$ cat src/rtl/escalonador_pkg.sv
// Shared definitions for the round-robin process scheduler.
//   estado_t : scheduler FSM states (OS, LOAD, RUN)
//   ID_*     : process identifiers driven on id_proc
//   outro()  : the other user process id (01 <-> 10)
package escalonador_pkg;

  typedef enum logic [1:0] {
    ST_OS   = 2'd0,
    ST_LOAD = 2'd1,
    ST_RUN  = 2'd2
  } estado_t;

  localparam logic [1:0] ID_OS = 2'b00;
  localparam logic [1:0] ID_P1 = 2'b01;
  localparam logic [1:0] ID_P2 = 2'b10;

  function automatic logic [1:0] outro(input logic [1:0] id);
    return (id == ID_P1) ? ID_P2 : ID_P1;
  endfunction

endpackage

$ cat src/rtl/escalonador_proc_contador.sv
// Quantum down-counter for the scheduler.
//   clock, reset : rising-edge clock, synchronous active-high reset (count -> 0)
//   reload       : count <= QUANTUM-1 (wins over enable)
//   enable       : count <= count-1
//   zero         : count == 0, i.e. the last cycle of the current slice
module contador_quantum #(
  parameter int QUANTUM = 100
) (
  input  logic clock,
  input  logic reset,
  input  logic reload,
  input  logic enable,
  output logic zero
);

  localparam int CW = (QUANTUM > 1) ? $clog2(QUANTUM) : 1;
  localparam logic [CW-1:0] RELOAD_VAL = CW'(QUANTUM - 1);

  logic [CW-1:0] cnt;

  always_ff @(posedge clock) begin
    if (reset)       cnt <= '0;
    else if (reload) cnt <= RELOAD_VAL;
    else if (enable) cnt <= cnt - CW'(1);
  end

  assign zero = (cnt == '0);

endmodule

$ cat src/rtl/escalonador_proc.sv
// Round-robin scheduler for two user processes plus the OS (id 00).
// Time-slices with a quantum counter, saves/restores each process PC on a
// switch and hands control back to the OS once both user processes finish.
//   clock, reset : rising-edge clock, synchronous active-high reset
//   inicia       : OS asks to start user scheduling (only looked at in OS)
//   fim_proc     : running user process committed its halt (only looked at in RUN)
//   pc_prox      : PC fetch will use next cycle; saved on a time-slice switch
//   id_proc      : running process id (00 OS, 01 proc 1, 10 proc 2)
//   pc_carga     : PC to load into fetch; valid while carrega_pc = 1
//   carrega_pc   : 1-cycle pulse, fetch PC <= pc_carga
//   troca        : switch cycle, core stalls
//   concluido    : 1-cycle pulse, both user processes have finished
//   estado       : current FSM state, for observation
// The control outputs are simple pulses/levels; there is no valid/ready
// handshake, the core is expected to honour carrega_pc/troca in the same cycle.
module escalonador_proc
  import escalonador_pkg::*;
#(
  parameter int QUANTUM = 100,
  parameter int ADDR_W  = 9
) (
  input  logic              clock,
  input  logic              reset,
  input  logic              inicia,
  input  logic              fim_proc,
  input  logic [ADDR_W-1:0] pc_prox,
  output logic [1:0]        id_proc,
  output logic [ADDR_W-1:0] pc_carga,
  output logic              carrega_pc,
  output logic              troca,
  output logic              concluido,
  output estado_t           estado
);

  estado_t state, state_n;
  logic [1:0] tgt, tgt_n;
  logic [1:0] cur, cur_n;
  logic [2:1] vivo, vivo_n;
  logic [ADDR_W-1:0] pc_os, pc_p1, pc_p2;

  logic save_en;
  logic [1:0] save_id;
  logic [1:0] other;
  logic other_vivo;
  logic reload, enable, zero;

  logic [1:0]        id_n;
  logic [ADDR_W-1:0] pc_carga_n;
  logic              conc_n;

  contador_quantum #(.QUANTUM(QUANTUM)) u_contador (
    .clock  (clock),
    .reset  (reset),
    .reload (reload),
    .enable (enable),
    .zero   (zero)
  );

  always_comb begin
    state_n    = state;
    tgt_n      = tgt;
    cur_n      = cur;
    vivo_n     = vivo;
    save_en    = 1'b0;
    save_id    = ID_OS;
    conc_n     = 1'b0;
    reload     = 1'b0;
    enable     = 1'b0;
    other      = outro(cur);
    other_vivo = (other == ID_P1) ? vivo[1] : vivo[2];

    case (state)
      ST_OS: begin
        if (inicia) begin
          save_en = 1'b1;
          save_id = ID_OS;
          vivo_n  = 2'b11;
          // Both processes are revived here, so the lowest live one is proc 1.
          tgt_n   = ID_P1;
          state_n = ST_LOAD;
        end
      end
      ST_LOAD: begin
        cur_n   = tgt;
        reload  = 1'b1;
        state_n = (tgt == ID_OS) ? ST_OS : ST_RUN;
      end
      ST_RUN: begin
        // Reload at zero so the counter never wraps, even when leaving RUN.
        if (zero) reload = 1'b1;
        else      enable = 1'b1;
        if (fim_proc) begin
          if (cur == ID_P1) vivo_n[1] = 1'b0;
          else              vivo_n[2] = 1'b0;
          if (other_vivo) begin
            tgt_n = other;
          end else begin
            tgt_n  = ID_OS;
            conc_n = 1'b1;
          end
          state_n = ST_LOAD;
        end else if (zero && other_vivo) begin
          save_en = 1'b1;
          save_id = cur;
          tgt_n   = other;
          state_n = ST_LOAD;
        end
      end
      default: state_n = ST_OS;
    endcase

    // Outputs describe the state being entered; they are registered below.
    case (state_n)
      ST_LOAD: id_n = tgt_n;
      ST_RUN:  id_n = cur_n;
      default: id_n = ID_OS;
    endcase

    pc_carga_n = pc_carga;
    if (state_n == ST_LOAD) begin
      case (tgt_n)
        ID_P1:   pc_carga_n = pc_p1;
        ID_P2:   pc_carga_n = pc_p2;
        default: pc_carga_n = pc_os;
      endcase
    end
  end

  always_ff @(posedge clock) begin
    if (reset) begin
      state      <= ST_OS;
      tgt        <= ID_OS;
      cur        <= ID_P1;
      vivo       <= 2'b11;
      pc_os      <= '0;
      pc_p1      <= '0;
      pc_p2      <= '0;
      id_proc    <= ID_OS;
      pc_carga   <= '0;
      carrega_pc <= 1'b0;
      troca      <= 1'b0;
      concluido  <= 1'b0;
    end else begin
      state      <= state_n;
      tgt        <= tgt_n;
      cur        <= cur_n;
      vivo       <= vivo_n;
      id_proc    <= id_n;
      pc_carga   <= pc_carga_n;
      carrega_pc <= (state_n == ST_LOAD);
      troca      <= (state_n == ST_LOAD);
      concluido  <= conc_n;
      if (save_en) begin
        case (save_id)
          ID_P1:   pc_p1 <= pc_prox;
          ID_P2:   pc_p2 <= pc_prox;
          default: pc_os <= pc_prox;
        endcase
      end
    end
  end

  assign estado = state;

endmodule

$ cat config.mk
export PLATFORM = asap7
export DESIGN_NAME = escalonador_proc
export DESIGN_NICKNAME = d
export VERILOG_FILES = /design/src/rtl/escalonador_pkg.sv /design/src/rtl/escalonador_proc_contador.sv /design/src/rtl/escalonador_proc.sv
export SDC_FILE = /design/constraint.sdc
export NUM_CORES = 1
export LEC_CHECK = 0
export BUFFER_PORTS_ARGS = -buffer_cell BUFx2_ASAP7_75t_R
export CAP_MARGIN = 20
export CORE_ASPECT_RATIO = 1.75
export CORE_MARGIN = 1
export CORE_UTILIZATION = 59
export CORNER = WC
export DETAILED_ROUTE_END_ITERATION = 12
export PLACE_DENSITY = 0.81
export SLEW_MARGIN = 10
export SYNTH_ARGS = -nofsm -noshare
export SYNTH_HDL_FRONTEND = slang
export SYNTH_SLANG_ARGS = --single-unit
export TNS_END_PERCENT = 50
$ cat constraint.sdc
# times in ps, capacitances in fF
create_clock -name clock -period 670 [get_ports clock]
set_input_delay 134 -clock clock [delete_from_list [all_inputs] [get_ports clock]]
set_output_delay 134 -clock clock [all_outputs]
set_load 2 [all_outputs]
==> implementation parameters, run 1 <==
Parameter                              Value

Synthesis
  Top area cells in the synthesized netlist ... DFFHQNx1_ASAP7_75t_R (40%), OA211x2_ASAP7_75t_R (11%), BUFx2_ASAP7_75t_R (7.5%)
  Syn_area_per_cell ... 0.130 sq um
  Compound-cell area share of the yosys netlist ... 0.243
  Yosys warning total ... 1
  Area share of the largest cell type after synthesis ... 0.397
  Synthesized-area fraction occupied by adder cells ... 0
  Library cell occupying the most area in the post-synthesis netlist ... DFFHQNx1_ASAP7_75t_R
  Simple logic cell fraction of the synthesized area ... 0.225
  Cell area after synthesis ... 39.7 sq um
  Sequential element share of the synthesized area ... 0.397
  Post-synth top cells ... DFFHQNx1_ASAP7_75t_R (54), BUFx2_ASAP7_75t_R (41), OA211x2_ASAP7_75t_R (38)
  Number of distinct library cell variants in the gate-level netlist after synthesis ... 30
  Register bit total from synthesis ... 54
  Dominant combinational cell family by area after synthesis ... compound AO/OA/AOI/OAI gates
  Total nets after synthesis ... 318
  Area share of xor/xnor cells in the synthesized design ... 0.0121
  Most common flop cell mapped by yosys ... DFFHQNx1_ASAP7_75t_R
  Proportion of synthesized flip-flops having asynchronous set or reset ... 0
  Most frequent cell after synthesis ... DFFHQNx1_ASAP7_75t_R
  Synth Instances ... 305

Routing
  Length of routed wiring on M2 ... 232 um
  DR WL/cell ... 1.72 um
  Ratio of routed vias to standard cells ... 6.67
  Remaining DRCs ... 0
  Total number of vias ... 2554
  M3 routed WL ... 366 um
  Final wirelength ... 658 um
  Number of DRC markers in iteration 0 ... 61
  Sum of M4 wire segment lengths after detailed routing ... 42 um
  First-pass iteration count of the detailed router ... 3
  Remaining antenna violation count after routing ... 0

Die
  Die Y ... 12.8 um
  Initial Utilization ... 0.612
  Number of top-level pins ... 29
  Placement Rows ... 39
  Core Region ... 64.8 sq um
  Floorplan die width ... 8.20 um
  Die ar. ... 105 sq um

Critical path
  Reg-to-Reg Start ... u_contador.cnt[3]$_SDFFE_PP0P_
  Worst setup path class ... register to register
  Max stage delay cell, worst path ... DFFHQNx1_ASAP7_75t_R
  WP depth ... 7
  Critical path endpoint category ... register
  Register-to-register setup slack ... 97 ps
  Worst-path fanout max ... 12
  Worst reg2reg path depth ... 7
  Top Family by Delay on Critical Path ... simple AND/OR/NAND/NOR gates
  Endpoint of the worst setup timing path ... pc_carga[4]$_SDFFE_PP0P_
  Critical Path Start ... u_contador.cnt[3]$_SDFFE_PP0P_
  Type of element launching the critical path ... register
  Reg-to-reg critical path endpoint ... pc_carga[4]$_SDFFE_PP0P_
  Number of buffers and inverters on the critical path ... 0
  CP Data Required Time ... 732 ps
  Cell Chain, Critical Path ... AND4x2 > NAND2x2 > OR3x1 > AOI22x1 > NAND2x1 > OA211x2 > AOI221x1
  Arrival time at the worst endpoint ... 635 ps
  Worst path max stage delay ... 115 ps

Layout
  Area Growth Syn to Fin ... 5.44%
  Post-layout util ... 0.646
  Share of final-layout standard cells stronger than drive strength 1 ... 0.384
  Count of nets after finishing ... 317
  Antenna diode count ... 0
  Filler cell count in the final layout ... 364

Clocking
  Number of buffers created by CTS ... 5
  Maximum number of buffers from clock root to sink ... 2
  PostCTS Resize Cnt ... 0
  Clock insertion delay at the later pin of the skew report ... 90 ps
  Htree depth ... 2
  Hold-fix buffer count after cts ... 0
  Root Buffer ... BUFx2_ASAP7_75t_R
  CTS tree ... done
  Number of setup buffers added after CTS ... 0
  Number of clock sinks ... 54
  Clock transition at path regs ... 76 ps

STA
  Final TNS setup ... 0 ps
  Crit share post-route ... 0.855
  Slew at the pin closest to its max-slew limit ... 155 ps
  Clock period minus final worst setup slack ... 573 ps
  Unrepaired setup endpoints after global routing ... no
  Number of hold-slack violations in the final timing report ... 0
  Final count of negative-setup-slack endpoints ... 0
  Final worst slack ... 97.1 ps
  Worst Skew ... 11.5 ps
  Max-slew violations ... 0
  Worst slew slack as a fraction of its limit ... 0.516
  Peak Freq ... 1750 MHz

Placement
  Detailed placement HPWL ... 478 um
  Placer's final routability congestion estimate ... 0.533
  Number of port buffers ... 28
  Worst setup slack after placement ... 120 ps

Pwr
  Worst ir drop on vdd ... 1020 uV
  Static leakage ... 482 nW
  Total power of the final layout ... 0.151 mW
  Power density over the cells ... 3610 nW/um^2

Status
  Status ... completed

Global route
  Total global routing overflow ... 0
  Via count of the first global-routing pass ... 2429
  Maximum number of pins on one net before global-route repair ... 33
  First-pass GRT wire length ... 1090 um
  All-layer global routing usage ... 0.0812

Worst hold path
  Class of the tightest hold or removal check ... primary input to register

Flow run
  Max_cap viols ... 0
## kinds of logic (layout without fill, tap and decap cells)
family	count (synthesis)	count (layout)
XOR/XNOR	3	3
AO/OA/AOI/OAI	78	78
AND/OR/NAND/NOR	98	98
flip-flops	54	54
buffers and inverters	72	72
## worst reg2reg max path: stages (launching register included)
cell and delay, ps:
DFFHQNx1_ASAP7_75t_R 115, AND4x2_ASAP7_75t_R 73, NAND2x2_ASAP7_75t_R 22, OR3x1_ASAP7_75t_R 78, AOI22x1_ASAP7_75t_R 89, NAND2x1_ASAP7_75t_R 72
OA211x2_ASAP7_75t_R 71, AOI221x1_ASAP7_75t_R 24
## per-stage QoR
step                instances  area (sq um)  hold slack [ps]
floorplan                 305          39.7             77.2
global placement          373          40.8             82.2
detailed placement        373          40.8             81.8
CTS                       381          41.6             70.3
global route              383          41.8             66.3
finish                    383          41.8             72.5
## cells in the final DEF, fill, tap and decap left out, types with 4 or more instances in the layout
cell type / count
NAND2x1_ASAP7_75t_R: 34
DFFHQNx1_ASAP7_75t_R: 54
INVx1_ASAP7_75t_R: 27
AOI221x1_ASAP7_75t_R: 9
OR2x2_ASAP7_75t_R: 11
OA21x2_ASAP7_75t_R: 6
AND3x1_ASAP7_75t_R: 11
AOI21x1_ASAP7_75t_R: 4
OR3x1_ASAP7_75t_R: 17
OA211x2_ASAP7_75t_R: 38
NOR2x1_ASAP7_75t_R: 7
AND2x2_ASAP7_75t_R: 10
AO21x1_ASAP7_75t_R: 12
BUFx2_ASAP7_75t_R: 41
## worst min path at each step
stage / depth (start not counted) / start / endpoint
6_report: 2 / fim_proc / concluido$_SDFF_PP0_
3_3_place_gp: 1 / vivo[2]$_SDFFE_PP1P_ / vivo[2]$_SDFFE_PP1P_
5_1_grt: 2 / fim_proc / concluido$_SDFF_PP0_
2_1_floorplan: 1 / vivo[2]$_SDFFE_PP1P_ / vivo[2]$_SDFFE_PP1P_
4_1_cts: 2 / fim_proc / concluido$_SDFF_PP0_
3_5_place_dp: 1 / vivo[2]$_SDFFE_PP1P_ / vivo[2]$_SDFFE_PP1P_
## where the power goes
| group | switching, mW | total, mW | internal (mW) |
|---|---|---|---|
| registers | 0.00350 | 0.0837 | 0.0801 |
| clock network | 0.0229 | 0.0371 | 0.0142 |
| logic | 0.0160 | 0.0303 | 0.0139 |
| total | 0.0424 | 0.151 | 0.108 |
## layer usage
layer | track usage | share of wire | up-vias
M7 | 0 | 0 | -
M6 | 0 | 0 | 0
M5 | 0.0264 | 0.026 | 0
M4 | 0.0248 | 0.064 | 21
M3 | 0.186 | 0.56 | 115
M2 | 0.156 | 0.35 | 1397
M1 | - | - | 1021
## final cells by class
| class | count | area (sq um) | share of cell area |
|---|---|---|---|
| Clock buffer | 8 | 0.758 | 0.0181 |
| Sequential cell | 54 | 15.7 | 0.376 |
| Multi-Input combinational cell | 179 | 19.1 | 0.456 |
| Tap cell | 78 | 2.27 | 0.0544 |
| Timing Repair Buffer | 37 | 2.81 | 0.0672 |
| Inverter | 27 | 1.18 | 0.0282 |
## flip-flops by register name, summed over array words and instances, names as in the netlist
| signal | cells |
|---|---|
| pc_p1 | 9 |
| cur | 2 |
| estado | 2 |
| concluido | 1 |
| pc_os | 9 |
| pc_p2 | 9 |
| id_proc | 2 |
| pc_carga | 9 |
| u_contador.cnt | 7 |
| vivo | 2 |
| tgt | 2 |
(Power assumes the default switching activity.)
==> run 2: changes to the inputs <==
- CELL_PAD_IN_SITES_DETAIL_PLACEMENT: default -> 1
- CELL_PAD_IN_SITES_GLOBAL_PLACEMENT: default -> 2
- CORE_UTILIZATION: 59 -> 39
==> run 2 against run 1 <==
Effect of this change: non-clock buffer count decreased by 2; core utilization down 22 points; combinational power barely moved; clock power up 13%; total power up 3.1%; hold slack better by 12 ps; die area grew 40%.
==> implementation parameters, run 2 (synthesis results as in run 1) <==
Parameter                              Value

Placement
  Placer's final routability congestion estimate ... 0.545 (+2.2%)
  DP Area ... 41.4 sq um (+1.4%)
  Detailed placement HPWL ... 580 um (+21%)
  Total placed cells including tap cells ... 393 (+5.4%)
  Number of port buffers ... 28 (unchanged)
  Worst setup slack after placement ... 116 ps (-4.24 ps)

Clocking
  Htree depth ... 2 (unchanged)
  CTS tree ... done
  Clock transition at path regs ... 44 ps (-32 ps)
  Number of setup buffers added after CTS ... 0 (unchanged)
  Maximum number of buffers from clock root to sink ... 2 (unchanged)
  Root Buffer ... BUFx4_ASAP7_75t_R
  Hold-fix buffer count after cts ... 0 (unchanged)
  PostCTS Resize Cnt ... 0 (unchanged)
  Clock insertion delay at the later pin of the skew report ... 85 ps (-4 ps)
  Number of clock sinks ... 54 (unchanged)
  Number of buffers created by CTS ... 5 (unchanged)

Routing
  Ratio of routed vias to standard cells ... 6.20 (-7.1%)
  Sum of M4 wire segment lengths after detailed routing ... 23 um (-45%)
  Remaining DRCs ... 0 (unchanged)
  M3 routed WL ... 450 um (+23%)
  Length of routed wiring on M2 ... 268 um (+16%)
  Remaining antenna violation count after routing ... 0 (unchanged)
  Final wirelength ... 765 um (+16%)
  DR WL/cell ... 1.91 um (+11%)
  First-pass iteration count of the detailed router ... 2 (-1)
  Total number of vias ... 2485 (-2.7%)
  Number of DRC markers in iteration 0 ... 30 (-51%)

STA
  Crit share post-route ... 0.836 (-0.0188)
  Worst Skew ... 5.94 ps (-5.53 ps)
  Clock period minus final worst setup slack ... 560 ps (-12.6 ps)
  Unrepaired setup endpoints after global routing ... no
  Worst hold-check slack ... 84.2 ps (+11.6 ps)
  Worst slew slack as a fraction of its limit ... 0.528 (+0.0120)
  Final worst slack ... 110 ps (+12.6 ps)
  Max-slew violations ... 0 (unchanged)
  Peak Freq ... 1780 MHz (+2.2%)
  Final count of negative-setup-slack endpoints ... 0 (unchanged)
  Final TNS setup ... 0 ps (unchanged)
  Slew at the pin closest to its max-slew limit ... 151 ps (-3.84 ps)
  Number of hold-slack violations in the final timing report ... 0 (unchanged)

Die
  Initial Utilization ... 0.397 (-0.215)
  Floorplan die width ... 9.63 um (+17%)
  Die ar. ... 148 sq um (+40%)
  Die Y ... 15.3 um (+19%)
  Placement Rows ... 49 (+26%)
  Core Region ... 100 sq um (+54%)
  Number of top-level pins ... 29 (unchanged)

Worst hold path
  Class of the tightest hold or removal check ... register to register

Layout
  Count of nets after finishing ... 315 (-0.63%)
  Final instance area ... 42.3 sq um (+1.1%)
  Filler cell count in the final layout ... 615 (+69%)
  Area taken by flip-flops and latches ... 15.7 sq um (unchanged)
  Post-layout util ... 0.423 (-0.222)
  Non-filler cells, final ... 401 (+4.7%)
  Area Growth Syn to Fin ... 6.61%
  Antenna diode count ... 0 (unchanged)
  Share of final-layout standard cells stronger than drive strength 1 ... 0.380 (-0.00407)
  Most frequent standard cell in the layout excluding fill and tap cells ... DFFHQNx1_ASAP7_75t_R
  Most frequent cells in the layout ... DFFHQNx1_ASAP7_75t_R (54), OA211x2_ASAP7_75t_R (38), BUFx2_ASAP7_75t_R (36), NAND2x1_ASAP7_75t_R (34), INVx1_ASAP7_75t_R (27)
  Multi-input gate area in the final layout ... 19.1 sq um (unchanged)

Pwr
  Combinational share of power ... 0.196 (-0.004)
  Switching Fraction ... 0.276 (-0.00501)
  Power share of the sequential group ... 0.535 (-0.019)
  Fraction of power consumed by the clock network ... 0.269 (+0.024)
  Total power of the final layout ... 0.156 mW (+3.1%)
  Power density over the cells ... 3680 nW/um^2 (+2.0%)
  Static leakage ... 481 nW (-0.22%)
  Internal power consumption ... 0.112 mW (+3.9%)
  Worst ir drop on vdd ... 1170 uV (+15%)
  Net load switching power ... 0.0430 mW (+1.3%)

Critical path
  Worst-path fanout max ... 12 (unchanged)
  Type of element launching the critical path ... register
  Worst setup path class ... register to register
  Worst path max stage delay ... 107 ps (-8 ps)
  CP Data Required Time ... 730 ps (-2 ps)
  Max stage delay cell, worst path ... DFFHQNx1_ASAP7_75t_R
  Cell Chain, Critical Path ... AND4x2 > NAND2x2 > OR3x1 > AOI22x1 > NAND2x1 > OA211x2 > AOI221x1
  Critical path endpoint category ... register
  Arrival time at the worst endpoint ... 620 ps (-14 ps)

Global route
  All-layer global routing usage ... 0.0679 (-0.0133)
  Via count of the first global-routing pass ... 2552 (+5.1%)
  Total global routing overflow ... 0 (unchanged)
  First-pass GRT wire length ... 1230 um (+13%)
  Maximum number of pins on one net before global-route repair ... 34 (+3.0%)

Status
  Status ... completed

Flow run
  Max_cap viols ... 0 (unchanged)
run 2: cell types whose count changed in the layout (fill, tap and decap cells not counted):
cell,change
BUFx6f_ASAP7_75t_R,-1
BUFx4_ASAP7_75t_R,+5
BUFx4f_ASAP7_75t_R,-1
BUFx2_ASAP7_75t_R,-5
run 2: critical path: cells and delay by family, from the launching register on:
kind               cells  cell delay (ps)
AOI/OAI and AO/OA      3              181
DFF                    1              107
and+or+nand+nor        4              244
run 2: power by group through the flow:
stage | combinational, mW | sequential [mW] | clock (mW)
floorplan | 0.0282 | 0.0859 | 0
global placement | 0.0303 | 0.0867 | 0
detailed placement | 0.0307 | 0.0867 | 0
CTS | 0.0308 | 0.0835 | 0.0428
global route | 0.0323 | 0.0837 | 0.0442
finish | 0.0306 | 0.0834 | 0.0419
run 2: layout make-up:
type / instances / share of cell area
Multi-Input combinational cell: 179 / 0.451
Sequential cell: 54 / 0.372
Clock buffer: 8 / 0.0214
Tap cell: 98 / 0.0675
Timing Repair Buffer: 35 / 0.0603
Inverter: 27 / 0.0279
run 2: final timing paths:
kind / start / to / slack (ps) / cells past startpoint
worst max-delay path: u_contador.cnt[3]$_SDFFE_PP0P_ / pc_carga[4]$_SDFFE_PP0P_ / 110 / 7
worst max register to register: u_contador.cnt[3]$_SDFFE_PP0P_ / pc_carga[4]$_SDFFE_PP0P_ / 110 / 7
worst min-delay path: vivo[2]$_SDFFE_PP1P_ / vivo[2]$_SDFFE_PP1P_ / 84 / 1
worst min register to register: vivo[2]$_SDFFE_PP1P_ / vivo[2]$_SDFFE_PP1P_ / 84 / 1
run 2: metal layers:
metal / global-route usage / share of wire
M2: 0.121 / 0.35
M3: 0.164 / 0.59
M4: 0.0151 / 0.030
M5: 0.0236 / 0.030
M6: 0 / 0
M7: 0 / 0
==> run 3: changes to the inputs <==
- clock period: 670 -> 560 ps (I/O delays scaled with it)
==> run 3 against run 2 <==
Effect of this change: design area grew 0.83%; setup slack lost 79 ps; clock power grew 13%; total power grew 18%; routed wire length shrank 1.2%.
==> implementation parameters, run 3 (synthesis results as in run 1) <==
Parameter                              Value

Clocking
  Root Buffer ... BUFx4_ASAP7_75t_R
  Maximum number of buffers from clock root to sink ... 2 (unchanged)
  Number of clock sinks ... 54 (unchanged)
  Clock insertion delay at the later pin of the skew report ... 89 ps (+4 ps)
  CTS tree ... done
  Hold-fix buffer count after cts ... 0 (unchanged)
  Number of buffers created by CTS ... 5 (unchanged)
  Htree depth ... 2 (unchanged)
  Number of setup buffers added after CTS ... 0 (unchanged)
  PostCTS Resize Cnt ... 0 (unchanged)
  Clock transition at path regs ... 49 ps (+5 ps)

Critical path
  Critical path endpoint category ... register
  CP Data Required Time ... 626 ps (-104 ps)
  Worst-path fanout max ... 18 (+6)
  Arrival time at the worst endpoint ... 596 ps (-25 ps)
  Register-to-register setup slack ... 30 ps (-79 ps)
  Type of element launching the critical path ... register
  Reg-to-reg critical path endpoint ... pc_p2[4]$_SDFFE_PP0P_
  Worst setup path class ... register to register
  Reg-to-Reg Start ... u_contador.cnt[0]$_SDFFE_PP0P_
  Worst reg2reg path depth ... 7 (unchanged)

STA
  Unrepaired setup endpoints after global routing ... no
  Crit share post-route ... 0.946 (+0.110)
  Worst slew slack as a fraction of its limit ... 0.512 (-0.0157)
  Number of hold-slack violations in the final timing report ... 0 (unchanged)
  Final TNS setup ... 0 ps (unchanged)
  Slew at the pin closest to its max-slew limit ... 156 ps (+5.02 ps)
  Clock period minus final worst setup slack ... 530 ps (-30.5 ps)
  Peak Freq ... 1890 MHz (+5.8%)
  Final count of negative-setup-slack endpoints ... 0 (unchanged)
  Worst hold-check slack ... 60.7 ps (-23.4 ps)
  Worst Skew ... 7.79 ps (+1.86 ps)
  Max-slew violations ... 0 (unchanged)

Routing
  Remaining antenna violation count after routing ... 0 (unchanged)
  Sum of M4 wire segment lengths after detailed routing ... 28 um (+22%)
  Length of routed wiring on M2 ... 265 um (-1.1%)
  Ratio of routed vias to standard cells ... 6.22 (+0.44%)
  Number of DRC markers in iteration 0 ... 45 (+50%)
  M3 routed WL ... 433 um (-3.8%)
  Remaining DRCs ... 0 (unchanged)
  Total number of vias ... 2527 (+1.7%)
  First-pass iteration count of the detailed router ... 3 (+1)
  Final wirelength ... 756 um (-1.2%)
  DR WL/cell ... 1.86 um (-2.4%)

Global route
  Via count of the first global-routing pass ... 2530 (-0.86%)
  First-pass GRT wire length ... 1200 um (-2.1%)
  All-layer global routing usage ... 0.0664 (-0.00154)
  Maximum number of pins on one net before global-route repair ... 34 (unchanged)
  Total global routing overflow ... 0 (unchanged)

Pwr
  Worst ir drop on vdd ... 1440 uV (+23%)
  Power density over the cells ... 4330 nW/um^2 (+17%)
  Static leakage ... 486 nW (+1.1%)

Worst hold path
  Hold Crit Endpoint ... concluido$_SDFF_PP0_
  Class of the tightest hold or removal check ... primary input to register
  Hold Crit Start ... fim_proc
  Number of instances on the worst hold path ... 2 (+1)

Layout
  Count of nets after finishing ... 320 (+1.6%)
  Area Growth Syn to Fin ... 7.49%
  Most frequent standard cell in the layout excluding fill and tap cells ... DFFHQNx1_ASAP7_75t_R
  Antenna diode count ... 0 (unchanged)
  Share of final-layout standard cells stronger than drive strength 1 ... 0.396 (+0.0166)
  Most frequent cells in the layout ... DFFHQNx1_ASAP7_75t_R (54), BUFx2_ASAP7_75t_R (40), OA211x2_ASAP7_75t_R (38), NAND2x1_ASAP7_75t_R (33), INVx1_ASAP7_75t_R (27)
  Non-filler cells, final ... 406 (+1.2%)

Placement
  Number of port buffers ... 28 (unchanged)
  Detailed placement HPWL ... 568 um (-2.1%)
  Total placed cells including tap cells ... 398 (+1.3%)
  Placer's final routability congestion estimate ... 0.550 (+0.92%)

Die
  Die Y ... 15.3 um (unchanged)
  Die ar. ... 148 sq um (unchanged)
  Number of top-level pins ... 29 (unchanged)
  Core Region ... 100 sq um (unchanged)
  Placement Rows ... 49 (unchanged)
  Initial Utilization ... 0.397 (unchanged)
  Floorplan die width ... 9.63 um (unchanged)

Status
  Status ... completed

Flow run
  Max_cap viols ... 0 (unchanged)
run 3: metal layers:
layer / vias to the layer above / global-route usage / share of wire
M7: - / 0 / 0
M2: 1401 / 0.118 / 0.35
M4: 22 / 0.0154 / 0.037
M5: 0 / 0.0253 / 0.037
M6: 0 / 0 / 0
M3: 77 / 0.159 / 0.57
M1: 1027 / - / -
run 3: worst max-delay path, stage by stage, from the launching register on:
cell                  delay (ps)
DFFHQNx1_ASAP7_75t_R         106
AND3x2_ASAP7_75t_R            71
NAND2x2_ASAP7_75t_R           24
OR3x1_ASAP7_75t_R             69
OR4x1_ASAP7_75t_R             83
BUFx2_ASAP7_75t_R             76
NAND2x1_ASAP7_75t_R           30
OA211x2_ASAP7_75t_R           43
run 3: area by class of cell:
| type | count | area, sq um |
|---|---|---|
| Clock buffer | 5 | 0.510 |
| Clock inverter | 3 | 0.306 |
| Fill cell | 651 | 57.4 |
| Inverter | 27 | 1.18 |
| Multi-Input combinational cell | 179 | 19.1 |
| Sequential cell | 54 | 15.7 |
| Tap cell | 98 | 2.86 |
| Timing Repair Buffer | 40 | 2.92 |
run 3: per-stage QoR:
stage                     setup slack, ps  area [sq um]   util  total power, mW
after CTS                            18.6          42.6  0.426            0.186
after detailed placement             26.6          41.8  0.418            0.141
after global routing                 11.2          42.7  0.427            0.190
after global placement               33.4          41.8  0.418            0.141
final                                30.2          42.7  0.427            0.185
after floorplan                      4.15          39.7      -            0.137
run 3: how the worst max path moves through the flow:
stage	start	end	slack [ps]	cells past startpoint
floorplan	u_contador.cnt[3]$_SDFFE_PP0P_	pc_os[7]$_SDFFE_PP0P_	4	11
global placement	u_contador.cnt[6]$_SDFFE_PP0P_	pc_carga[2]$_SDFFE_PP0P_	33	7
detailed placement	u_contador.cnt[0]$_SDFFE_PP0P_	pc_carga[5]$_SDFFE_PP0P_	27	7
CTS	u_contador.cnt[0]$_SDFFE_PP0P_	pc_carga[5]$_SDFFE_PP0P_	19	7
global route	u_contador.cnt[4]$_SDFFE_PP0P_	pc_p2[4]$_SDFFE_PP0P_	11	7
finish	u_contador.cnt[0]$_SDFFE_PP0P_	pc_p2[4]$_SDFFE_PP0P_	30	7
run 3: power by group:
group / total, mW / switching (mW) / internal (mW)
Sequential: 0.0998 / 0.00406 / 0.0956
Combinational: 0.0375 / 0.0199 / 0.0172
Clock: 0.0473 / 0.0316 / 0.0156
